This run uses the IHP SG13G2 PDK with a modified .lib file. The gates' delay, capacitance and power values were changed, so the results differ from those of the original IHP SG13G2. The other PDK files (.lef, .gds, wire RC) are unchanged.

## src/rtl/value_bias_sink_pkg.sv

```systemverilog
// Shared types and sizing helpers for the layer-0 attention value-bias capture/replay sink.
package value_bias_sink_pkg;

  typedef enum logic {
    LOAD  = 1'b0,
    SERVE = 1'b1
  } sink_state_e;

  function automatic int calcDepth(input int size0, input int size1, input int par0, input int par1);
    return (size0 * size1) / (par0 * par1);
  endfunction

  // One spare bit above the address width keeps DEPTH-1 comparisons safe for any DEPTH.
  function automatic int calcCntWidth(input int depth);
    return $clog2(depth) + 1;
  endfunction

  localparam int VB_SIZE_0   = 32;
  localparam int VB_SIZE_1   = 1;
  localparam int VB_PREC_0   = 16;
  localparam int VB_PREC_1   = 3;
  localparam int VB_PAR_0    = 1;
  localparam int VB_PAR_1    = 1;
  localparam int VB_DEPTH    = calcDepth(VB_SIZE_0, VB_SIZE_1, VB_PAR_0, VB_PAR_1);
  localparam int VB_CNT_W    = calcCntWidth(VB_DEPTH);

endpackage

```

## src/rtl/encoder_layer_0_attention_self_value_bias_ram.sv

```systemverilog
// Simple dual-port bias store: one write port, one registered read port, no array reset.
module encoder_layer_0_attention_self_value_bias_ram #(
  parameter int DEPTH  = 32,
  parameter int DATA_W = 16,
  parameter int AW     = 5
) (
  input  logic              clk,
  input  logic              i_wrEn,
  input  logic [AW-1:0]     i_wrAddr,
  input  logic [DATA_W-1:0] i_wrData,
  input  logic              i_rdEn,
  input  logic [AW-1:0]     i_rdAddr,
  output logic [DATA_W-1:0] o_rdData
);

  logic [DATA_W-1:0] r_mem [DEPTH];
  logic [DATA_W-1:0] r_rdData;

  always_ff @(posedge clk) begin
    if (i_wrEn) begin
      r_mem[i_wrAddr] <= i_wrData;
    end
    if (i_rdEn) begin
      r_rdData <= r_mem[i_rdAddr];
    end
  end

  assign o_rdData = r_rdData;

endmodule

```

## src/rtl/encoder_layer_0_attention_self_value_bias_sink.sv

```systemverilog
// Captures one value-bias tensor from the loader, then replays it forever to the bias adder.
module encoder_layer_0_attention_self_value_bias_sink
  import value_bias_sink_pkg::*;
#(
  parameter int VALUE_BIAS_TENSOR_SIZE_DIM_0 = VB_SIZE_0,
  parameter int VALUE_BIAS_TENSOR_SIZE_DIM_1 = VB_SIZE_1,
  parameter int VALUE_BIAS_PRECISION_0       = VB_PREC_0,
  parameter int VALUE_BIAS_PRECISION_1       = VB_PREC_1,
  parameter int VALUE_BIAS_PARALLELISM_DIM_0 = VB_PAR_0,
  parameter int VALUE_BIAS_PARALLELISM_DIM_1 = VB_PAR_1,
  localparam int P = VALUE_BIAS_PARALLELISM_DIM_0 * VALUE_BIAS_PARALLELISM_DIM_1,
  localparam int W = VALUE_BIAS_PRECISION_0
) (
  input  logic                 clk,
  input  logic                 rst,
  input  logic [P-1:0][W-1:0]  i_data_in,
  input  logic                 i_data_in_valid,
  output logic                 o_data_in_ready,
  input  logic                 i_reload,
  output logic                 o_load_done,
  output logic [P-1:0][W-1:0]  o_data_out,
  output logic                 o_data_out_valid,
  input  logic                 i_data_out_ready
);

  localparam int DEPTH = calcDepth(VALUE_BIAS_TENSOR_SIZE_DIM_0, VALUE_BIAS_TENSOR_SIZE_DIM_1,
                                   VALUE_BIAS_PARALLELISM_DIM_0, VALUE_BIAS_PARALLELISM_DIM_1);
  localparam int CW    = calcCntWidth(DEPTH);
  localparam int AW    = CW - 1;
  localparam int BW    = P * W;
  localparam logic [CW-1:0] LAST = CW'(DEPTH - 1);

  if ((DEPTH < 2) || (VALUE_BIAS_PRECISION_1 > VALUE_BIAS_PRECISION_0) ||
      ((DEPTH == VB_DEPTH) && (CW != VB_CNT_W))) begin : g_badParams
    $error("value-bias sink: unsupported parameter combination");
  end

  sink_state_e    r_state;
  sink_state_e    w_stateNext;
  logic [CW-1:0]  r_wrCnt;
  logic [CW-1:0]  r_rdCnt;
  logic           r_inReady;
  logic           r_rdPend;
  logic [1:0]     r_skidCnt;
  logic [BW-1:0]  r_skid0;
  logic [BW-1:0]  r_skid1;
  logic [BW-1:0]  w_ramRdData;
  logic           w_accept;
  logic           w_pop;
  logic           w_issue;
  logic [1:0]     w_occ;

  always_ff @(posedge clk or posedge rst) begin
    if (rst) begin
      r_state <= LOAD;
    end else begin
      r_state <= w_stateNext;
    end
  end

  always_comb begin
    w_stateNext = r_state;
    if (i_reload) begin
      w_stateNext = LOAD;
    end else if ((r_state == LOAD) && w_accept && (r_wrCnt == LAST)) begin
      w_stateNext = SERVE;
    end
  end

  // Reads are issued only when the skid can absorb every beat already owed to it.
  always_comb begin
    o_load_done      = (r_state == SERVE);
    o_data_in_ready  = r_inReady;
    o_data_out_valid = (r_skidCnt != 2'd0);
    o_data_out       = r_skid0;
    w_accept         = i_data_in_valid & r_inReady;
    w_pop            = o_data_out_valid & i_data_out_ready;
    w_occ            = r_skidCnt + 2'(r_rdPend) - 2'(w_pop);
    w_issue          = (r_state == SERVE) && !i_reload && (w_occ < 2'd2);
  end

  always_ff @(posedge clk or posedge rst) begin
    if (rst) begin
      r_inReady <= 1'b0;
      r_wrCnt   <= '0;
      r_rdCnt   <= '0;
      r_rdPend  <= 1'b0;
    end else begin
      r_inReady <= (w_stateNext == LOAD);
      r_rdPend  <= w_issue;
      if (i_reload || (w_accept && (r_wrCnt == LAST))) begin
        r_wrCnt <= '0;
      end else if (w_accept) begin
        r_wrCnt <= r_wrCnt + CW'(1);
      end
      if (i_reload) begin
        r_rdCnt <= '0;
      end else if (w_issue) begin
        r_rdCnt <= (r_rdCnt == LAST) ? '0 : r_rdCnt + CW'(1);
      end
    end
  end

  // Two-entry FIFO: r_skid0 is always the presented head, r_skid1 the prefetched follower.
  always_ff @(posedge clk or posedge rst) begin
    if (rst) begin
      r_skidCnt <= 2'd0;
      r_skid0   <= '0;
      r_skid1   <= '0;
    end else if (i_reload) begin
      r_skidCnt <= 2'd0;
    end else begin
      case ({w_pop, r_rdPend})
        2'b11: begin
          if (r_skidCnt == 2'd1) begin
            r_skid0 <= w_ramRdData;
          end else begin
            r_skid0 <= r_skid1;
            r_skid1 <= w_ramRdData;
          end
        end
        2'b10: begin
          r_skid0   <= r_skid1;
          r_skidCnt <= r_skidCnt - 2'd1;
        end
        2'b01: begin
          if (r_skidCnt == 2'd0) begin
            r_skid0 <= w_ramRdData;
          end else begin
            r_skid1 <= w_ramRdData;
          end
          r_skidCnt <= r_skidCnt + 2'd1;
        end
        default: begin
        end
      endcase
    end
  end

  encoder_layer_0_attention_self_value_bias_ram #(
    .DEPTH  (DEPTH),
    .DATA_W (BW),
    .AW     (AW)
  ) u_ram (
    .clk      (clk),
    .i_wrEn   (w_accept),
    .i_wrAddr (r_wrCnt[AW-1:0]),
    .i_wrData (i_data_in),
    .i_rdEn   (w_issue),
    .i_rdAddr (r_rdCnt[AW-1:0]),
    .o_rdData (w_ramRdData)
  );

endmodule

```

## config.mk

```make
export PLATFORM = ihp-sg13g2
export DESIGN_NAME = encoder_layer_0_attention_self_value_bias_sink
export DESIGN_NICKNAME = d
export VERILOG_FILES = /design/src/rtl/value_bias_sink_pkg.sv /design/src/rtl/encoder_layer_0_attention_self_value_bias_ram.sv /design/src/rtl/encoder_layer_0_attention_self_value_bias_sink.sv
export SDC_FILE = /design/constraint.sdc
export NUM_CORES = 1
export LEC_CHECK = 0
export BUFFER_PORTS_ARGS = -buffer_cell sg13g2_buf_2
export CAP_MARGIN = 10
export CORE_MARGIN = 22
export CORE_UTILIZATION = 45
export CTS_CLUSTER_SIZE = 6
export DETAILED_ROUTE_END_ITERATION = 12
export LIB_FILES = /design/modified/sg13g2_stdcell_typ_1p20V_25C.lib
export PLACE_DENSITY = 0.63
export SLEW_MARGIN = 20
export SYNTH_ARGS = -nofsm -noshare
export SYNTH_HDL_FRONTEND = slang
export SYNTH_SLANG_ARGS = --single-unit
export TNS_END_PERCENT = 1
```

## constraint.sdc

```tcl
create_clock -name clk -period 1.25 [get_ports clk]
set_input_delay 0.25 -clock clk [delete_from_list [all_inputs] [get_ports clk]]
set_output_delay 0.25 -clock clk [all_outputs]
set_load 0.02 [all_outputs]
```

## ihp-sg13g2_excerpts/config.mk

```make
# Excerpt of ihp-sg13g2/config.mk
# A value set with ?= is a default, which the design's own settings replace.
export DONT_USE_CELLS += \
sg13g2_lgcp_1 \
sg13g2_sighold \
sg13g2_slgcp_1 \
sg13g2_dfrbp_2
export IO_PLACER_V ?= Metal2
export IO_PLACER_H ?= Metal3
export CORE_MARGIN ?= 17.5
export PLACE_DENSITY ?= 0.65
export MIN_ROUTING_LAYER    ?= Metal2
export MAX_ROUTING_LAYER    ?= Metal5
```

## ihp-sg13g2_excerpts/tech.lef

```lef
# Excerpt of ihp-sg13g2/lef/sg13g2_tech.lef
LAYER Metal2
  TYPE ROUTING ;
  DIRECTION VERTICAL ;
  PITCH 0.48 ;
  WIDTH 0.20 ;
END Metal2
LAYER Metal3
  TYPE ROUTING ;
  DIRECTION HORIZONTAL ;
  PITCH 0.42 ;
  WIDTH 0.20 ;
END Metal3
LAYER Metal4
  TYPE ROUTING ;
  DIRECTION VERTICAL ;
  PITCH 0.48 ;
  WIDTH 0.20 ;
END Metal4
LAYER Metal5
  TYPE ROUTING ;
  DIRECTION HORIZONTAL ;
  PITCH 0.42 ;
  WIDTH 0.20 ;
END Metal5
# Excerpt of ihp-sg13g2/lef/sg13g2_stdcell.lef
SITE CoreSite
  CLASS CORE ;
  SIZE 0.48 BY 3.78 ;
END CoreSite
```

## ihp-sg13g2_excerpts/setRC.tcl

```tcl
# Excerpt of ihp-sg13g2/setRC.tcl
# Resistance in kohm and capacitance in pF, per um of wire. Final timing uses extracted values instead.
set_layer_rc -layer Metal2 -resistance 2.53519E-03 -capacitance 1.69121E-04
set_layer_rc -layer Metal3 -resistance 1.54329E-03 -capacitance 1.82832E-04
set_layer_rc -layer Metal4 -resistance 6.31424E-04 -capacitance 1.66454E-04
set_layer_rc -layer Metal5 -resistance 6.84051E-04 -capacitance 8.57431E-05
set_wire_rc -signal -resistance 2.07259E-03 -capacitance 1.73072E-04
set_wire_rc -clock -resistance 2.48603E-03 -capacitance 1.44812E-04
```

## ihp-sg13g2_excerpts/modified/cells.lib

```liberty
/* Modified .lib (not the original IHP SG13G2 values) */
/* An excerpt, not the whole library; the values are the modified ones that the flow read. Cells:
   for some kinds of gate, the type with the most instances after synthesis of the first run. Some
   cells of the worst setup path after layout of the first run are included. Delay tables are given
   for some arcs of that path, cut to the rows and columns near its slews and loads. Where several
   tables fit an arc's edges, the slowest sets its delay; tables that set no delay on this path are
   left out. Further tables are examples, with their first few index points only. Everything else is
   left out. */
/* /design/modified/sg13g2_stdcell_typ_1p20V_25C.lib (modified) */
library (sg13g2_stdcell_typ_1p20V_25C) {
  delay_model : table_lookup;
  capacitive_load_unit (1,pf);
  leakage_power_unit : "1pW";
  time_unit : "1ns";
  voltage_unit : "1V";
  nom_voltage : 1.2;
  power_lut_template (POWER_7x7ds1) {
    variable_1 : input_transition_time;
    variable_2 : total_output_net_capacitance;
  }
  lu_table_template (TIMING_DELAY_7x7ds1) {
    variable_1 : input_net_transition;
    variable_2 : total_output_net_capacitance;
  }
  power_lut_template (passive_POWER_7x1ds1) {
    variable_1 : input_transition_time;
  }
  cell (sg13g2_a21oi_1) {
    area : 9.072;
    cell_leakage_power : 62.9624;
    pin (Y) {
      direction : "output";
      function : "!((A1*A2)+B1)";
      max_capacitance : 0.3;
      timing () {
        related_pin : "A1";
        timing_sense : negative_unate;
        timing_type : combinational;
        cell_rise (TIMING_DELAY_7x7ds1) {
          index_1 ("0.0186, 0.0966");
          index_2 ("0.001, 0.0234");
          values ( \
            "0.0478484, 0.182277", \
            "0.0741008, 0.215385" \
          );
        }
      }
    }
    pin (A1) {
      direction : "input";
      capacitance : 0.00301392;
      rise_capacitance : 0.00298592;
      fall_capacitance : 0.00304192;
    }
    pin (A2) {
      direction : "input";
      capacitance : 0.00304949;
      rise_capacitance : 0.00309582;
      fall_capacitance : 0.00300316;
    }
    pin (B1) {
      direction : "input";
      capacitance : 0.00287829;
      rise_capacitance : 0.0029488;
      fall_capacitance : 0.00280779;
    }
  }
  cell (sg13g2_and2_1) {
    area : 9.072;
    cell_leakage_power : 100.455;
    pin (X) {
      direction : "output";
      function : "(A*B)";
      max_capacitance : 0.3;
      timing () {
        related_pin : "A";
        timing_sense : positive_unate;
        timing_type : combinational;
        cell_rise (TIMING_DELAY_7x7ds1) {
          index_1 ("0.0186, 0.0966");
          index_2 ("0.001, 0.0234");
          values ( \
            "0.0696124, 0.141836", \
            "0.103412, 0.176657" \
          );
        }
      }
    }
    pin (A) {
      direction : "input";
      capacitance : 0.00371214;
      rise_capacitance : 0.00371478;
      fall_capacitance : 0.00370948;
    }
    pin (B) {
      direction : "input";
      capacitance : 0.00370274;
      rise_capacitance : 0.00378067;
      fall_capacitance : 0.0036248;
    }
  }
  cell (sg13g2_buf_1) {
    area : 7.2576;
    cell_leakage_power : 50.7458;
    pin (X) {
      direction : "output";
      function : "A";
      max_capacitance : 0.3;
    }
    pin (A) {
      direction : "input";
      capacitance : 0.00310084;
      rise_capacitance : 0.00314104;
      fall_capacitance : 0.00306065;
    }
  }
  cell (sg13g2_buf_16) {
    area : 45.36;
    pin (X) {
      direction : "output";
      function : "A";
      max_capacitance : 4.8;
      timing () {
        related_pin : "A";
        timing_sense : positive_unate;
        timing_type : combinational;
        cell_fall (TIMING_DELAY_7x7ds1) {
          index_1 ("0.0186, 0.0966");
          index_2 ("0.001, 0.3744");
          values ( \
            "0.0694352, 0.142516", \
            "0.110173, 0.184677" \
          );
        }
      }
    }
    pin (A) {
      direction : "input";
      capacitance : 0.0233584;
      rise_capacitance : 0.02375;
      fall_capacitance : 0.0229667;
    }
  }
  cell (sg13g2_dfrbpq_1) {
    area : 48.9888;
    cell_leakage_power : 428.833;
    pin (Q) {
      direction : "output";
      function : "IQ";
      max_capacitance : 0.3;
    }
    pin (CLK) {
      direction : "input";
      capacitance : 0.00307434;
      rise_capacitance : 0.00329598;
      fall_capacitance : 0.00281577;
      internal_power () {
        rise_power (passive_POWER_7x1ds1) {
          index_1 ("0.0186, 0.0966, 0.174");
          values ( \
            "0.00662808, 0.0063963, 0.00641214" \
          );
        }
      }
    }
    pin (D) {
      direction : "input";
      capacitance : 0.00157578;
      rise_capacitance : 0.00156458;
      fall_capacitance : 0.00158699;
    }
    pin (RESET_B) {
      direction : "input";
      capacitance : 0.00564619;
      rise_capacitance : 0.00565721;
      fall_capacitance : 0.005637;
    }
    ff (IQ,IQN) {
      clear : "RESET_B'";
      clocked_on : "CLK";
      next_state : "D";
    }
  }
  cell (sg13g2_dfrbpq_2) {
    area : 50.8032;
    pin (Q) {
      direction : "output";
      function : "IQ";
      max_capacitance : 0.6;
      timing () {
        related_pin : "CLK";
        timing_sense : non_unate;
        timing_type : rising_edge;
        cell_fall (TIMING_DELAY_7x7ds1) {
          index_1 ("0.0186, 0.0966");
          index_2 ("0.001, 0.0468, 0.078");
          values ( \
            "0.128433, 0.17646, 0.203456", \
            "0.157367, 0.205339, 0.232364" \
          );
        }
      }
    }
    pin (CLK) {
      direction : "input";
      capacitance : 0.00308476;
      rise_capacitance : 0.00330677;
      fall_capacitance : 0.00282574;
    }
    pin (D) {
      direction : "input";
      capacitance : 0.00157984;
      rise_capacitance : 0.0015688;
      fall_capacitance : 0.0015909;
    }
    pin (RESET_B) {
      direction : "input";
      capacitance : 0.0056951;
      rise_capacitance : 0.0057066;
      fall_capacitance : 0.00568552;
    }
    ff (IQ,IQN) {
      clear : "RESET_B'";
      clocked_on : "CLK";
      next_state : "D";
    }
  }
  cell (sg13g2_inv_1) {
    area : 5.4432;
    cell_leakage_power : 37.8019;
    pin (Y) {
      direction : "output";
      function : "!(A)";
      max_capacitance : 0.3;
      timing () {
        related_pin : "A";
        timing_sense : negative_unate;
        timing_type : combinational;
        cell_rise (TIMING_DELAY_7x7ds1) {
          index_1 ("0.0186, 0.0966");
          index_2 ("0.001, 0.0234, 0.039");
          values ( \
            "0.0203591, 0.0840479, 0.126856", \
            "0.0394351, 0.126105, 0.170619" \
          );
        }
      }
    }
    pin (A) {
      direction : "input";
      capacitance : 0.00412913;
      rise_capacitance : 0.00420365;
      fall_capacitance : 0.00405462;
    }
  }
  cell (sg13g2_mux2_1) {
    area : 18.144;
    cell_leakage_power : 204.461;
    pin (X) {
      direction : "output";
      function : "(!S*A0)+(S*A1)";
      max_capacitance : 0.3;
      timing () {
        related_pin : "A1";
        timing_sense : positive_unate;
        timing_type : combinational;
        cell_rise (TIMING_DELAY_7x7ds1) {
          index_1 ("0.0186, 0.0966, 0.174");
          index_2 ("0.001, 0.0234");
          values ( \
            "0.0614011, 0.122161", \
            "0.0887104, 0.150828", \
            "0.107021, 0.171236" \
          );
        }
      }
      internal_power () {
        related_pin : "S";
        rise_power (POWER_7x7ds1) {
          index_1 ("0.0186, 0.0966");
          index_2 ("0.001, 0.0234, 0.039");
          values ( \
            "0.00744295, 0.00775504, 0.00777759", \
            "0.00736805, 0.00766432, 0.00771221" \
          );
        }
      }
    }
    pin (A0) {
      direction : "input";
      capacitance : 0.00283616;
      rise_capacitance : 0.00287947;
      fall_capacitance : 0.00279284;
    }
    pin (A1) {
      direction : "input";
      capacitance : 0.0029423;
      rise_capacitance : 0.00298544;
      fall_capacitance : 0.00289917;
    }
    pin (S) {
      direction : "input";
      capacitance : 0.00515132;
      rise_capacitance : 0.00519852;
      fall_capacitance : 0.00510411;
    }
  }
  cell (sg13g2_nand2b_1) {
    area : 9.072;
    cell_leakage_power : 82.3155;
    pin (Y) {
      direction : "output";
      function : "!(!A_N*B)";
      max_capacitance : 0.3;
      timing () {
        related_pin : "A_N";
        timing_sense : positive_unate;
        timing_type : combinational;
        cell_rise (TIMING_DELAY_7x7ds1) {
          index_1 ("0.0186, 0.0966");
          index_2 ("0.001, 0.0234");
          values ( \
            "0.0354211, 0.0799428", \
            "0.0580999, 0.10301" \
          );
        }
      }
    }
    pin (A_N) {
      direction : "input";
      capacitance : 0.00334085;
      rise_capacitance : 0.00338543;
      fall_capacitance : 0.00329627;
    }
    pin (B) {
      direction : "input";
      capacitance : 0.0045078;
      rise_capacitance : 0.00468413;
      fall_capacitance : 0.00433149;
    }
  }
  cell (sg13g2_nor2_2) {
    area : 10.8864;
    cell_leakage_power : 81.2719;
    pin (Y) {
      direction : "output";
      function : "!(A+B)";
      max_capacitance : 0.3;
    }
    pin (A) {
      direction : "input";
      capacitance : 0.00858891;
      rise_capacitance : 0.00852125;
      fall_capacitance : 0.00865658;
    }
    pin (B) {
      direction : "input";
      capacitance : 0.00829439;
      rise_capacitance : 0.00851166;
      fall_capacitance : 0.00807711;
    }
  }
  cell (sg13g2_nor4_1) {
    area : 10.8864;
    pin (Y) {
      direction : "output";
      function : "!(A+B+C+D)";
      max_capacitance : 0.3;
      timing () {
        related_pin : "A";
        timing_sense : negative_unate;
        timing_type : combinational;
        cell_rise (TIMING_DELAY_7x7ds1) {
          index_1 ("0.0186, 0.0966");
          index_2 ("0.001, 0.0234");
          values ( \
            "0.0961721, 0.31756", \
            "0.117164, 0.339199" \
          );
        }
      }
    }
    pin (A) {
      direction : "input";
      capacitance : 0.00442039;
      rise_capacitance : 0.00436955;
      fall_capacitance : 0.00447121;
    }
    pin (B) {
      direction : "input";
      capacitance : 0.00444444;
      rise_capacitance : 0.00443093;
      fall_capacitance : 0.00445794;
    }
    pin (C) {
      direction : "input";
      capacitance : 0.00439905;
      rise_capacitance : 0.00441953;
      fall_capacitance : 0.00437855;
    }
    pin (D) {
      direction : "input";
      capacitance : 0.00419223;
      rise_capacitance : 0.0043282;
      fall_capacitance : 0.00405628;
    }
  }
  cell (sg13g2_o21ai_1) {
    area : 9.072;
    cell_leakage_power : 79.7832;
    pin (Y) {
      direction : "output";
      function : "!((A1+A2)*B1)";
      max_capacitance : 0.3;
      timing () {
        related_pin : "B1";
        timing_sense : negative_unate;
        timing_type : combinational;
        when : "(!A1 * A2)";
        cell_fall (TIMING_DELAY_7x7ds1) {
          index_1 ("0.0186, 0.0966, 0.174");
          index_2 ("0.001, 0.0234");
          values ( \
            "0.0198461, 0.0815237", \
            "0.0333572, 0.107188", \
            "0.0405317, 0.129128" \
          );
        }
      }
      internal_power () {
        related_pin : "B1";
        rise_power (POWER_7x7ds1) {
          index_1 ("0.0186, 0.0966, 0.174");
          index_2 ("0.001, 0.0234");
          values ( \
            "0.000949377, 0.00123727", \
            "0.000863401, 0.00110496", \
            "0.000946523, 0.00102387" \
          );
        }
      }
    }
    pin (A1) {
      direction : "input";
      capacitance : 0.00475389;
      rise_capacitance : 0.00488449;
      fall_capacitance : 0.00462328;
    }
    pin (A2) {
      direction : "input";
      capacitance : 0.00471025;
      rise_capacitance : 0.00497383;
      fall_capacitance : 0.00444666;
    }
    pin (B1) {
      direction : "input";
      capacitance : 0.00452558;
      rise_capacitance : 0.00465246;
      fall_capacitance : 0.00439869;
    }
  }
  cell (sg13g2_or2_1) {
    area : 9.072;
    cell_leakage_power : 78.1286;
    pin (X) {
      direction : "output";
      function : "(A+B)";
      max_capacitance : 0.3;
      timing () {
        related_pin : "B";
        timing_sense : positive_unate;
        timing_type : combinational;
        cell_rise (TIMING_DELAY_7x7ds1) {
          index_1 ("0.0186, 0.0966, 0.174");
          index_2 ("0.001, 0.0234");
          values ( \
            "0.0417526, 0.0942528", \
            "0.0690917, 0.12215", \
            "0.0862344, 0.139966" \
          );
        }
      }
    }
    pin (A) {
      direction : "input";
      capacitance : 0.00269094;
      rise_capacitance : 0.00268064;
      fall_capacitance : 0.00270123;
    }
    pin (B) {
      direction : "input";
      capacitance : 0.00250386;
      rise_capacitance : 0.00256037;
      fall_capacitance : 0.00244734;
    }
  }
  cell (sg13g2_tiehi) {
    area : 7.2576;
    cell_leakage_power : 42.3883;
    pin (L_HI) {
      direction : "output";
      function : "1";
    }
  }
  cell (sg13g2_xor2_1) {
    area : 14.5152;
    cell_leakage_power : 146.005;
    pin (X) {
      direction : "output";
      function : "(A^B)";
      max_capacitance : 0.3;
      timing () {
        related_pin : "A";
        timing_sense : non_unate;
        timing_type : combinational;
        cell_rise (TIMING_DELAY_7x7ds1) {
          index_1 ("0.0186, 0.0966");
          index_2 ("0.001, 0.0234");
          values ( \
            "0.0440446, 0.143", \
            "0.0655047, 0.167825" \
          );
        }
      }
    }
    pin (A) {
      direction : "input";
      capacitance : 0.00620489;
      rise_capacitance : 0.00627874;
      fall_capacitance : 0.00613103;
    }
    pin (B) {
      direction : "input";
      capacitance : 0.00554646;
      rise_capacitance : 0.00563411;
      fall_capacitance : 0.00545881;
    }
  }
}
```

Results with the modified .lib:
**Yosys cells after proc, flatten, opt, wreduce, memory -nomap -nowiden**

Memory sizes are Yosys's and may differ from the RTL's. A register that Yosys moved wholly into a read port is not among the register bits.
Cells that the tools add are included.

- Bits of input ports: 21
- Memories: 1
- Output and inout port bits: 19
- RAM bits: 512
- Bits in registers: 49

Memory list:

| name | words | width | read ports | clocked after memory_dff | wr ports | RTL line | source |
|---|---|---|---|---|---|---|---|
| u_ram.r_mem | 32 | 16 | 1 | 1 | 1 | encoder_layer_0_attention_self_value_bias_ram.sv:16 | `logic [DATA_W-1:0] r_mem [DEPTH];` |

- Reduce and logical (&&, ||, !) cells: 16
- Bitwise operators: 5
- Muxes and demuxes: 17
- Eq/ne operators: 9
- Magnitude comparators: 1
- Add/sub/neg operators: 6

Operators by type and width:

| operator | count |
|---|---|
| 2-to-1 mux 16 bit | 4 |
| one-hot mux 16 bit (3 select lines) | 1 |
| one-hot mux 16 bit (2 select lines) | 1 |
| 2-to-1 mux 6 bit | 5 |
| adder 6 x 1 -> 6 bit (second input constant) | 2 |
| == test 6 x 5 -> 1 bit (second input constant) | 2 |
| nonzero test 2 bit | 4 |
| != test 2 bit (second input constant) | 3 |
| nonzero test 3 bit | 2 |
| logical AND 1 bit | 5 |
| == test 2 x 1 -> 1 bit (second input constant) | 2 |
| == test 2 bit (second input constant) | 2 |
| 2-to-1 mux 1 bit | 4 |
| one-hot mux 2 bit (2 select lines) | 1 |
| AND reduction 4 bit | 1 |
| inverter 1 bit | 3 |
| AND reduction 3 bit | 1 |
| adder 2 x 1 -> 2 bit | 1 |
| adder 2 x 1 -> 2 bit (second input constant) | 1 |
| bitwise AND 1 bit | 2 |
| zero test 2 bit | 1 |
| less-than comparator 2 bit (second input constant) | 1 |
| 2-to-1 mux 2 bit | 1 |
| subtractor 2 x 1 -> 2 bit | 1 |
| other kinds (3) | 3 |

**Longest topological paths before layout**

Gate-level depths: netlist of the first run.

- Depth after elaboration: 7
- Depth in mapped cells: 9
- Depth with buffers taken out: 6

**Modules after synthesis**

From an unflattened synthesis of the first run, not the netlist that was laid out.

- Cells, all modules: 2,030
- Area, all modules: 50,775.9 um^2

Modules (own cells, without submodules):

| module | cells an instance | seq. area each (um^2) | area each (um^2) | times used |
|---|---|---|---|---|
| encoder_layer_0_attention_self_value_bias_ram | 1,860 | 25,866.1 | 46,762.5 | 1 |
| encoder_layer_0_attention_self_value_bias_sink | 170 | 2,351.5 | 4,013.4 | 1 |

**Worst setup path after synthesis of the first run**

OpenSTA, ideal clock, no wires.

- Path kind: in2reg
- Start: input i_data_in_valid
- End: memory u_ram.r_mem[2][10]
- Stages on the path: 7
- Slack: 0.017 ns
- Path buffers: 2
- Arrival: 1.140 ns
- Path through: nand2_2 -> nor2_2 -> nand2_2 -> buf_8 -> nor4_2 -> buf_8 -> mux2_2

- Longest elaborated chain between the ends: 3

Ends and longest elaborated chain:

| item | RTL line | source |
|---|---|---|
| from (decl) | encoder_layer_0_attention_self_value_bias_sink.sv:17 | `input logic i_data_in_valid,` |
| bitwise AND 1 bit | encoder_layer_0_attention_self_value_bias_sink.sv:76 | `w_accept = i_data_in_valid & r_inReady;` |
| 2-to-1 mux 1 bit | encoder_layer_0_attention_self_value_bias_ram.sv:20 | `if (i_wrEn) begin` |
| 2-to-1 mux 1 bit (implied by the code) | encoder_layer_0_attention_self_value_bias_ram.sv:21 | `r_mem[i_wrAddr] <= i_wrData;` |
| to (decl) | encoder_layer_0_attention_self_value_bias_ram.sv:16 |  |

No other way between the ends.

**Cells and area after synthesis of the first run, for the excerpt's cell types**

Instances and area:

| cell type | count | area of all instances (um^2) |
|---|---|---|
| dfrbpq_1 | 576 | 28,217.5 |
| mux2_1 | 563 | 10,215.1 |
| buf_1 | 72 | 522.5 |
| o21ai_1 | 58 | 526.2 |
| nand2b_1 | 31 | 281.2 |
| or2_1 | 28 | 254.0 |
| nor2_2 | 27 | 293.9 |
| nor4_1 | 12 | 130.6 |
| a21oi_1 | 11 | 99.8 |
| inv_1 | 8 | 43.5 |
| xor2_1 | 6 | 87.1 |
| and2_1 | 4 | 36.3 |
| buf_16 | 2 | 90.7 |
| tiehi | 1 | 7.3 |
| other types (24) | 312 | 7,052.3 |
| total | 1,711 | 47,858.2 |

**Cell delays on the worst setup path of the routed design of the first run**

Loads are pin plus wire capacitance. Wire resistance can move a delay away from a plain table lookup.

- Path kind: reg2reg
- Launch clock arrival: 0.4293 ns

Arc by arc:

| cell type | arc | transitions | input wire delay (ns) | input slew (ns) | fanout | output load (pF) | cell delay (ns) | arrival at the output (ns) |
|---|---|---|---|---|---|---|---|---|
| dfrbpq_2 | CLK to Q | rise to fall | 0.0000 | 0.0260 | 3 | 0.0690 | 0.1974 | 0.6267 |
| buf_16 | A to X | fall to fall | 0.0021 | 0.0877 | 3 | 0.0696 | 0.1186 | 0.7475 |
| buf_16 | A to X | fall to fall | 0.0014 | 0.0332 | 5 | 0.0971 | 0.0946 | 0.8434 |
| buf_16 | A to X | fall to fall | 0.0033 | 0.0372 | 8 | 0.0753 | 0.0927 | 0.9394 |
| mux4_1 | S1 to X | fall to rise | 0.0033 | 0.0330 | 1 | 0.0149 | 0.1246 | 1.0673 |
| or2_1 | B to X | rise to rise | 0.0004 | 0.0662 | 1 | 0.0074 | 0.0735 | 1.1412 |
| o21ai_1 | B1 to Y | rise to fall | 0.0001 | 0.0326 | 1 | 0.0222 | 0.0823 | 1.2236 |
| nor4_1 | A to Y | fall to rise | 0.0006 | 0.0941 | 1 | 0.0057 | 0.1634 | 1.3875 |
| buf_2 | A to X | rise to rise | 0.0001 | 0.1278 | 1 | 0.0124 | 0.1332 | 1.5208 |
| mux2_1 | A1 to X | rise to rise | 0.0002 | 0.0439 | 1 | 0.0026 | 0.0745 | 1.5956 |

- Arrival: 1.5957 ns
- Data required time: 1.5873 ns
- Slack: -0.0083 ns

Results with the modified .lib:
==> metrics.cfg, run 1 <==
[floorplanning]
die-area_um2 = 137000
core-area_um2 = 106000
start_util_pct = 45.2
die_h_um = 370
fp-row-count = 86
fp.dieW_um = 370
taps = 0
io_pins = 40

[cts]
cts.htree.levels = 4
cts_tree = built
cts_sinks = 576
cts_buffer_depth = 3
path_clk_slew_ns = 0.03
clock_latency_ns = 0.44
cts-buffers-inserted = 113
clock_tree.root_cell = buf_16

[logic_synthesis]
synth_cells = 1711
netlist_area_um2 = 47900
synth.avg_cell_area_um2 = 28.0
ys_ff_latch = 576
synthDistinctLibCells = 38
yosys_warnings = 1
synth-seq-area-share_pct = 59.0
synth_ff_type = dfrbpq_1

[routing]
avgViaCountPerCell = 5.99
firstDrtPassIters = 4
via_count = 15397
drc = 0
drt-total-wl_um = 90900
drt_iter0_markers = 599
antenna_left = 0
wl_per_cell_um = 35.3

[layout]
layout-drive-gt1-share_pct = 16.1
final_util_pct = 57.3
syn_to_final_growth_pct = 27.0
antennaDiodeCount = 0
nNetsFinal = 2595
design_area_um2 = 60800
layoutNonFillerInstCount = 2572

[grt]
first_global_vias = 17168
antenna_found_initial = 0
grt_start_max_net_pins = 17
grt_use_total_pct = 8.68
grt_pass1_wl_um = 135000
overflow = 0

[timing]
tns_ns = -0.00832
worst_pin_slew_ns = 0.340
rsz0062_at_grt = yes
setup_viol = 1
finalWorstPathRequiredPeriod_ns = 1.26
period_share_pct = 101
slew_viol_final = 0
max_slew_margin_pct = 86.4
whs_ns = 0.0899
hold_viol = 0
fin_skew_ns = 0.0266
clock.fmax_ghz = 0.795
drv_fanout = 1
fin_ws_ns = -0.00832

[hold_path]
worstHoldStart = i_data_in[4]
hp-class = in2reg

[worst_setup_path]
required_ns = 1.59
arrival_ns = 1.60
endpoint_kind = flop
cp_max_fo = 8
startpoint_type = flop
worstSetupPathType = reg2reg
r2r-start = r_rdCnt[1]$_DFFE_PP0P_
cp-startpoint = r_rdCnt[1]$_DFFE_PP0P_

[placed_design]
dp_cells = 2452
portBuffers = 39
place_congestion = 0.499
preCtsSetupSlack_ns = -0.507
dpl-instance-area_um2 = 54900
post-dp-hpwl_um = 68900

[pwr]
power_mw = 32.1
leakage_nw = 2400
p_clk_share_pct = 45.6
comb_power_share_pct = 4.7
seqPwrFrac_pct = 49.7
power_density_nw_per_um2 = 528
swShare_pct = 25.5
irDropWorstVdd_v = 0.00728
p_int_mw = 23.9
p_sw_mw = 8.17

[run_status]
status = complete, but fails checks
violations = fanout limit, setup timing

[flow_run]
maxCapViolCount = 0

==> cell usage in the layout, fill, tap and decap left out, types with 4 or more instances in the layout <==
master and n:
a21oi_1 5, a21oi_2 6, a221oi_1 4, a22oi_1 7, buf_1 164, buf_16 138
buf_2 91, buf_4 15, buf_8 89, dfrbpq_1 570, dfrbpq_2 6, inv_1 7
mux2_1 563, mux2_2 14, mux4_1 128, nand2_1 12, nand2_2 7, nand2b_1 31
nand3_1 4, nor2_1 18, nor2_2 27, nor2b_1 4, nor3_1 4, nor4_2 12
o21ai_1 58, or2_1 28, tiehi 528, xor2_1 6
==> cells by family after synthesis <==
group,after synthesis,share of synthesized area [%]
and+or+nand+nor,166,3.35
xor gates and xnor gates,9,0.273
other,1,0.0152
DFF,576,59.0
muxes,705,32.1
buffers and inverters,173,3.67
AOI/OAI and AO/OA,81,1.61
==> Yosys cell counts, types with 2 or more instances <==
| library cell | n | share of area, % |
|---|---|---|
| nor2b_1 | 4 | 0.076 |
| buf_2 | 59 | 1.1 |
| mux4_1 | 128 | 10 |
| and2_1 | 4 | 0.076 |
| nor4_1 | 12 | 0.27 |
| buf_1 | 72 | 1.1 |
| inv_1 | 8 | 0.091 |
| nand3_1 | 4 | 0.076 |
| nand2_1 | 16 | 0.24 |
| buf_16 | 2 | 0.19 |
| mux2_2 | 14 | 0.58 |
| nand4_1 | 2 | 0.045 |
| xnor2_1 | 3 | 0.091 |
| nor2_1 | 18 | 0.27 |
| nor2b_2 | 3 | 0.080 |
| mux2_1 | 563 | 21 |
| nand2_2 | 3 | 0.068 |
| nor4_2 | 3 | 0.14 |
| o21ai_1 | 58 | 1.1 |
| a22oi_1 | 7 | 0.16 |
| or2_1 | 28 | 0.53 |
| or2_2 | 2 | 0.045 |
| nand2b_1 | 31 | 0.59 |
| buf_4 | 21 | 0.64 |
| a221oi_1 | 4 | 0.12 |
| dfrbpq_1 | 576 | 59 |
| buf_8 | 11 | 0.54 |
| nor2_2 | 27 | 0.61 |
| nor3_1 | 4 | 0.076 |
| a21oi_1 | 11 | 0.21 |
| xor2_1 | 6 | 0.18 |
==> per-layer routing <==
layer   vias up  track usage, %  routed length, um
Metal5        -               0                  6
Metal1     8074               -                  -
Metal3      140            14.6              41600
Metal2     7181            20.6              48100
Metal4        2          0.0990               1220
==> state kept, by name, summed over array words and instances (netlist names) <==
name and cells:
r_rdPend 1, r_wrCnt 6, o_data_out 16, r_skidCnt 2, r_rdCnt 5, u_ram.o_rdData 16, o_load_done 1, r_skid1 16
o_data_in_ready 1, u_ram.r_mem 512
==> worst paths after layout <==
path	endpoint	cells after the start	slack, ns
max	u_ram.o_rdData[13]$_DFFE_PP_	9	-0.008
min	u_ram.r_mem[20][4]$_DFFE_PP_	2	0.09
max reg2reg	u_ram.o_rdData[13]$_DFFE_PP_	9	-0.008
min reg2reg	r_wrCnt[5]$_DFFE_PP0P_	2	0.23
max in group asynchronous	o_data_out[14]$_DFFE_PP0P_	4	0.83
min in group asynchronous	o_data_out[5]$_DFFE_PP0P_	3	0.14
==> power by group through the flow <==
stage          logic, mW  clock network [mW]  registers [mW]
3_5_place_dp        1.46                   0            16.1
6_report            1.52                14.6            16.0
2_1_floorplan       1.09                   0            15.9
5_1_grt             1.67                15.5            16.0
4_1_cts             1.48                14.8            15.9
3_3_place_gp        1.44                   0            16.0
==> area by class of cell <==
| type | count | area, um^2 |
|---|---|---|
| clock buffer | 113 | 5130 |
| multi-input combinational | 961 | 18000 |
| tie | 528 | 3830 |
| fill | 5034 | 45200 |
| sequential | 576 | 28200 |
| timing repair buffer | 386 | 5500 |
| inverter | 8 | 45.4 |
==> what timing repair did <==
item	4_1_cts	5_1_grt
endpoints found under the hold margin	1	4
pin swaps	9	20
setup endpoints to repair	17	85
resized for setup	36	39
setup buffers	3	4
hold buffers	1	1
==> critical path: stages (launching register included) <==
cell      delay, ns
dfrbpq_2       0.20
buf_16         0.12
buf_16         0.09
buf_16         0.09
mux4_1         0.12
or2_1          0.07
o21ai_1        0.08
nor4_1         0.16
buf_2          0.13
mux2_1         0.07
No activity file was read; power rests on OpenSTA's default activity.
==> run 2, diff against run 1 <==
--- a/config.mk
+++ b/config.mk
@@ -5,6 +5,7 @@
 export SDC_FILE = /design/constraint.sdc
 export NUM_CORES = 1
 export LEC_CHECK = 0
+export ABC_AREA = 1
 export BUFFER_PORTS_ARGS = -buffer_cell sg13g2_buf_2
 export CAP_MARGIN = 10
 export CORE_MARGIN = 22
Results with the modified .lib:
==> run 2 against run 1 <==
Compared with the run above:
- the run ends with fanout limit unresolved
- clock skew is 0.011 ns lower
- non-clock buffer count is 184 higher
- worst setup slack better by 0.012 ns
- critical path depth is 2 higher
- largest power group unchanged
- critical path type unchanged
- sequential share of layout area is 2.8 points lower
- first-iteration DRC count is 48% higher
==> metrics.cfg, run 2 <==
[run_status]
status = complete, but fails checks
violations = fanout limit

[logic_synthesis]
synthDistinctLibCells = 27
synth.largest_area_cell = dfrbpq_1
netlist_area_um2 = 52200
ys_top_cells_by_count = nand2_1, o21ai_1, dfrbpq_1, nand3_1, nand2b_1
synth.most_common_cell = nand2_1
synth.avg_cell_area_um2 = 16.2
yosys_warnings = 1
synth_top_area_share_pct = 54.1
synth-seq-area-share_pct = 54.1
synth.area.top_cells = dfrbpq_1, nand2_1, o21ai_1, nand3_1, nand2b_1
synth_ff_type = dfrbpq_1
synth_cells = 3225
ys_ff_latch = 576

[floorplanning]
die_h_um = 384
die-area_um2 = 148000
core-area_um2 = 114000
io_pins = 40
fp.dieW_um = 384
fp-row-count = 89
taps = 0
start_util_pct = 45.6

[timing]
finalWorstPathRequiredPeriod_ns = 1.25
drv_fanout = 1
rsz0062_at_grt = yes
fin_ws_ns = 0.00323
clock.fmax_ghz = 0.802
whs_ns = 0.0850
slew_viol_final = 0
hold_viol = 0
fin_skew_ns = 0.0158
worst_pin_slew_ns = 0.567
period_share_pct = 99.7
max_slew_margin_pct = 77.4
setup_viol = 0

[worst_setup_path]
endpoint_kind = flop
cp_top_family = buffers and inverters
worst_path_max_delay_cell = dfrbpq_2
worstSetupPathType = reg2reg
required_ns = 1.59
startpoint_type = flop
path_buf_inv = 5
worstPathCellList = buf_8, inv_4, buf_16, buf_8, buf_1, nand3_1, nand3b_1, nand3_1, nand3_1, nand3_1, nand2_1
cp_max_fo = 8
crit_path_frequent_cell = nand3_1
arrival_ns = 1.59
max_stage_delay_ns = 0.16

[routing]
drc = 0
avgViaCountPerCell = 5.66
via_count = 23529
wl_per_cell_um = 27.4
drt-total-wl_um = 114000
drt_iter0_markers = 889
firstDrtPassIters = 5
antenna_left = 0

[placed_design]
dp_cells = 4048
preCtsSetupSlack_ns = -0.607
place_congestion = 0.497
dpl-instance-area_um2 = 59300
portBuffers = 39
post-dp-hpwl_um = 85300

[layout]
largest_reg_flops = 512
design_area_um2 = 64600
syn_to_final_growth_pct = 23.8
final_common_cell = nand2_1
nNetsFinal = 4183
layoutNonFillerInstCount = 4160
top_register = u_ram.r_mem
final_cell_mix = nand2_1, o21ai_1, dfrbpq_1
layout-drive-gt1-share_pct = 13.8
antennaDiodeCount = 0
fill_cells = 6249

[cts]
cts_tree = built
path_clk_slew_ns = 0.03
cts.htree.levels = 4
cts-buffers-inserted = 113
cts_sinks = 576
clock_tree.root_cell = buf_16
cts_post_setup_buffers_inserted = 0
cts_buffer_depth = 3
clock_latency_ns = 0.44

[grt]
grt_use_total_pct = 10.0
first_global_vias = 24065
grt_pass1_wl_um = 172000
overflow = 0
antenna_found_initial = 0
grt_start_max_net_pins = 17

[pwr]
irDropWorstVdd_v = 0.0158
power_mw = 34.9
power_density_nw_per_um2 = 540
leakage_nw = 2500

[hold_path]
hp-class = in2async

[flow_run]
maxCapViolCount = 0

-- run 2: worst paths after layout --
check / startpoint / end / slack (ns) / depth (start not counted)
min reg2reg: u_ram.r_mem[12][5]$_DFFE_PP_ / u_ram.r_mem[12][5]$_DFFE_PP_ / 0.21 / 2
min in group clk: i_reload / r_rdCnt[0]$_DFFE_PP0P_ / 0.11 / 4
max reg2reg: r_rdCnt[1]$_DFFE_PP0P_ / u_ram.o_rdData[10]$_DFFE_PP_ / 0.003 / 11
max: r_rdCnt[1]$_DFFE_PP0P_ / u_ram.o_rdData[10]$_DFFE_PP_ / 0.003 / 11
min: rst / o_data_out[15]$_DFFE_PP0P_ / 0.08 / 2
max in group asynchronous: rst / r_wrCnt[2]$_DFFE_PP0P_ / 0.85 / 4
-- run 2: what timing repair did --
action	in CTS	in global routing
endpoints found under the setup margin	18	164
endpoints found under the hold margin	0	0
hold buffers	0	0
pin swaps	1	5
cloned	0	0
gates resized for setup	17	12
-- run 2: area by class of cell --
cell class	count	area [um^2]	area share (%)
repair buffers	570	7070	11.0
flip-flops and latches	576	28200	43.7
clock buffers	113	5130	7.94
multi-input cells	2284	19700	30.5
inverters	89	602	0.933
tie cells	528	3830	5.93
-- run 2: per-stage QoR --
step / util [%] / setup TNS [ns]
finish: 56.4 / 0
global route: 56.4 / -0.576
CTS: 56.4 / 0
detailed placement: 51.8 / -13.67
global placement: 51.8 / -9.92
floorplan: - / 0
-- run 2: worst reg2reg max path, stage delays in order, from the launching register on --
cell	delay [ns]
dfrbpq_2	0.16
buf_8	0.10
inv_4	0.11
buf_16	0.13
buf_8	0.10
buf_1	0.12
nand3_1	0.09
nand3b_1	0.05
nand3_1	0.14
nand3_1	0.07
nand3_1	0.06
nand2_1	0.02
-- run 2: power breakdown --
part | internal [mW] | switching (mW)
clock | 7.59 | 7.18
sequential | 16.3 | 0.730
combinational | 0.987 | 2.10
total | 24.9 | 10.0
-- run 2: cells by family (layout without fill, tap and decap cells) --
kind of cell           count (synthesis)  in the layout  synth area share, %
buffers and inverters                364            772                 8.08
other                                  1            528               0.0139
AND/OR/NAND/NOR                     1688           1688                 27.4
AO/OA/AOI/OAI                        595            595                 10.3
XOR/XNOR                               1              1               0.0278
flip-flops                           576            576                 54.1
-- run 2: per-layer routing --
layer   vias up  track usage (%)  wire length [um]
Metal5        -                0                 6
Metal1    12450                -                 -
Metal2    10704             22.9             57000
Metal4        2          0.00285              2360
Metal3      373             17.7             54500
==> run 3, diff against run 2 <==
--- a/config.mk
+++ b/config.mk
@@ -17,5 +17,6 @@
 export SLEW_MARGIN = 20
 export SYNTH_ARGS = -nofsm -noshare
 export SYNTH_HDL_FRONTEND = slang
+export SYNTH_HIERARCHICAL = 1
 export SYNTH_SLANG_ARGS = --single-unit
 export TNS_END_PERCENT = 1
Results with the modified .lib:
==> run 3 against run 2 <==
Compared with the run above:
- clock power is essentially flat
- core utilization grew 2.5 points
- critical endpoint is now u_ram/o_rdData[12]$_DFFE_PP_
- count of clock-buffer cells in the layout is the same
- non-clock buffer count grew 59
- via count grew 3.4%
- sequential cell count is the same
- the flow finishes with violations (fanout limit, setup timing)
==> metrics.cfg, run 3 <==
[run_status]
status = complete, but fails checks
violations = fanout limit, setup timing

[routing]
antenna_left = 0
wl_per_cell_um = 26.2
drt_iter0_markers = 1111
drc = 0
firstDrtPassIters = 5
via_count = 24320
avgViaCountPerCell = 5.63
drt-total-wl_um = 113000

[worst_setup_path]
required_ns = 1.60
cp_max_fo = 8
reg2reg_depth = 11
worstPathCellList = buf_8, buf_8, buf_16, buf_8, nand3_1, nand3_1, nand2_1, nand2_1, nand3_1, nand3_1, nand2_1
max_stage_delay_ns = 0.24
ff2ff_setup_slack_ns = -0.02
startpoint_type = flop
cp_top_family = simple AND/OR/NAND/NOR gates
r2r-end = u_ram/o_rdData[12]$_DFFE_PP_
path_buf_inv = 4
arrival_ns = 1.62
crit_path_frequent_cell = nand3_1
endpoint_kind = flop
cp-startpoint = r_rdCnt[0]$_DFFE_PP0P_
r2r-start = r_rdCnt[0]$_DFFE_PP0P_
worst_path_max_delay_cell = dfrbpq_2
worstSetupPathType = reg2reg

[logic_synthesis]
synth.largest_area_cell = dfrbpq_1
ys_top_cells_by_count = nand2_1, dfrbpq_1, nand3_1, nor2_1, a21oi_1
synth-seq-area-share_pct = 54.9
synth.area.top_cells = dfrbpq_1, nand2_1, nand3_1, a21oi_1, nor2_1
synth_top_area_share_pct = 54.9
synth.avg_cell_area_um2 = 15.4
ys_ff_latch = 576
synth_ff_type = dfrbpq_1
synthDistinctLibCells = 25
yosys_warnings = 4
netlist_area_um2 = 51400
synth_cells = 3330
synth.most_common_cell = nand2_1

[layout]
fill_cells = 6053
largest_reg_flops = 512
final_common_cell = nand2_1
antennaDiodeCount = 0
layoutNonFillerInstCount = 4323
final_cell_mix = nand2_1, dfrbpq_1, tiehi
layout-drive-gt1-share_pct = 14.5
top_register = u_ram/r_mem
final_util_pct = 58.9
design_area_um2 = 66900
nNetsFinal = 4346
syn_to_final_growth_pct = 30.2

[hold_path]
worstHoldStart = i_data_in_valid
hp-class = in2reg
min_to = r_wrCnt[0]$_DFFE_PP0P_
worstHoldPathCells = 5

[grt]
grt_start_max_net_pins = 17
antenna_found_initial = 0
grt_use_total_pct = 10.0
grt_pass1_wl_um = 172000
first_global_vias = 24470
overflow = 0

[placed_design]
dp_cells = 4191
preCtsSetupSlack_ns = -0.580
place_congestion = 0.486
post-dp-hpwl_um = 85300
dpl-instance-area_um2 = 60700
portBuffers = 39

[cts]
path_clk_slew_ns = 0.03
cts-buffers-inserted = 113
clock_tree.root_cell = buf_16
cts_buffer_depth = 3
cts_tree = built
cts.htree.levels = 4
cts_sinks = 576
clock_latency_ns = 0.44

[timing]
worst_pin_slew_ns = 0.414
tns_ns = -0.0447
max_slew_margin_pct = 83.5
fin_skew_ns = 0.0127
period_share_pct = 102
clock.fmax_ghz = 0.786
finalWorstPathRequiredPeriod_ns = 1.27
setup_viol = 4
slew_viol_final = 0
drv_fanout = 1
rsz0062_at_grt = yes
fin_ws_ns = -0.0217
whs_ns = 0.101
hold_viol = 0

[pwr]
irDropWorstVdd_v = 0.0425
leakage_nw = 2360
power_mw = 35.7
power_density_nw_per_um2 = 533

[floorplanning]
fp-row-count = 89
start_util_pct = 45.3
fp.dieW_um = 382
taps = 0
io_pins = 40
core-area_um2 = 114000
die-area_um2 = 146000
die_h_um = 382

[flow_run]
maxCapViolCount = 0

## run 3: changes by cell type in the layout (fill, tap and decap cells not counted), moves of 19 or more
cell      previous run  this run
o21ai_1            590       244
nand2_2             55        19
nand3_1            364       510
nor2_1              38       306
buf_1              196       177
nand3b_1           107         2
a21oi_1              5       301
nand2_1            824       859
nand2b_1           265        60
nor2_2               0        20
buf_2              170       144
inv_1               75       120
buf_8              106       199
## run 3: power breakdown
group / switching (mW) / internal (mW) / total [mW]
Clock: 7.17 / 7.59 / 14.8
Sequential: 0.872 / 16.4 / 17.3
Combinational: 2.53 / 1.13 / 3.66
## run 3: logic make-up after synthesis
| family | Yosys count | synth area share, % |
|---|---|---|
| XOR/XNOR | 6 | 0.169 |
| buffers and inverters | 413 | 7.67 |
| flip-flops | 576 | 54.9 |
| AO/OA/AOI/OAI | 546 | 9.65 |
| AND/OR/NAND/NOR | 1788 | 27.6 |
| other | 1 | 0.0141 |
## run 3: layout make-up
| class | count | area [um^2] | area share (%) |
|---|---|---|---|
| clock buffers | 113 | 5130 | 7.66 |
| repair buffers | 629 | 9590 | 14.3 |
| flip-flops and latches | 576 | 28200 | 42.2 |
| tie cells | 528 | 3830 | 5.73 |
| multi-input cells | 2340 | 19300 | 28.8 |
| inverters | 137 | 824 | 1.23 |
## run 3: repair_timing
item | in CTS | in global routing
gates resized for setup | 62 | 47
pin swaps | 15 | 25
hold buffers | 8 | 1
endpoints found under the setup margin | 397 | 354
gates cloned | 0 | 0
setup buffers | 6 | 4
hold endpoints to repair | 24 | 3
## run 3: how the worst max path moves through the flow
stage	to	slack (ns)	depth (start not counted)
5_1_grt	u_ram/o_rdData[12]$_DFFE_PP_	-0.12	11
2_1_floorplan	u_ram/o_rdData[10]$_DFFE_PP_	-0.03	11
6_report	u_ram/o_rdData[12]$_DFFE_PP_	-0.02	11
4_1_cts	u_ram/o_rdData[12]$_DFFE_PP_	-0.06	12
3_3_place_gp	u_ram/r_mem[4][14]$_DFFE_PP_	-0.25	10
3_5_place_dp	u_ram/o_rdData[3]$_DFFE_PP_	-0.58	10
## run 3: worst register-to-register path, stage delays in order (launching register included)
cell and delay (ns):
dfrbpq_2 0.24, buf_8 0.14, buf_8 0.10, buf_16 0.10, buf_8 0.08, nand3_1 0.07, nand3_1 0.04, nand2_1 0.06
nand2_1 0.03, nand3_1 0.15, nand3_1 0.12, nand2_1 0.05
## run 3: routing by layer
layer,up-vias,part of all wire (%),wire length (um),GRT usage (%)
Metal3,487,44,50300,16.4
Metal1,12817,-,-,-
Metal4,4,3.6,4040,0.192
Metal2,11012,52,58900,24.4
Metal5,-,0.031,35,0
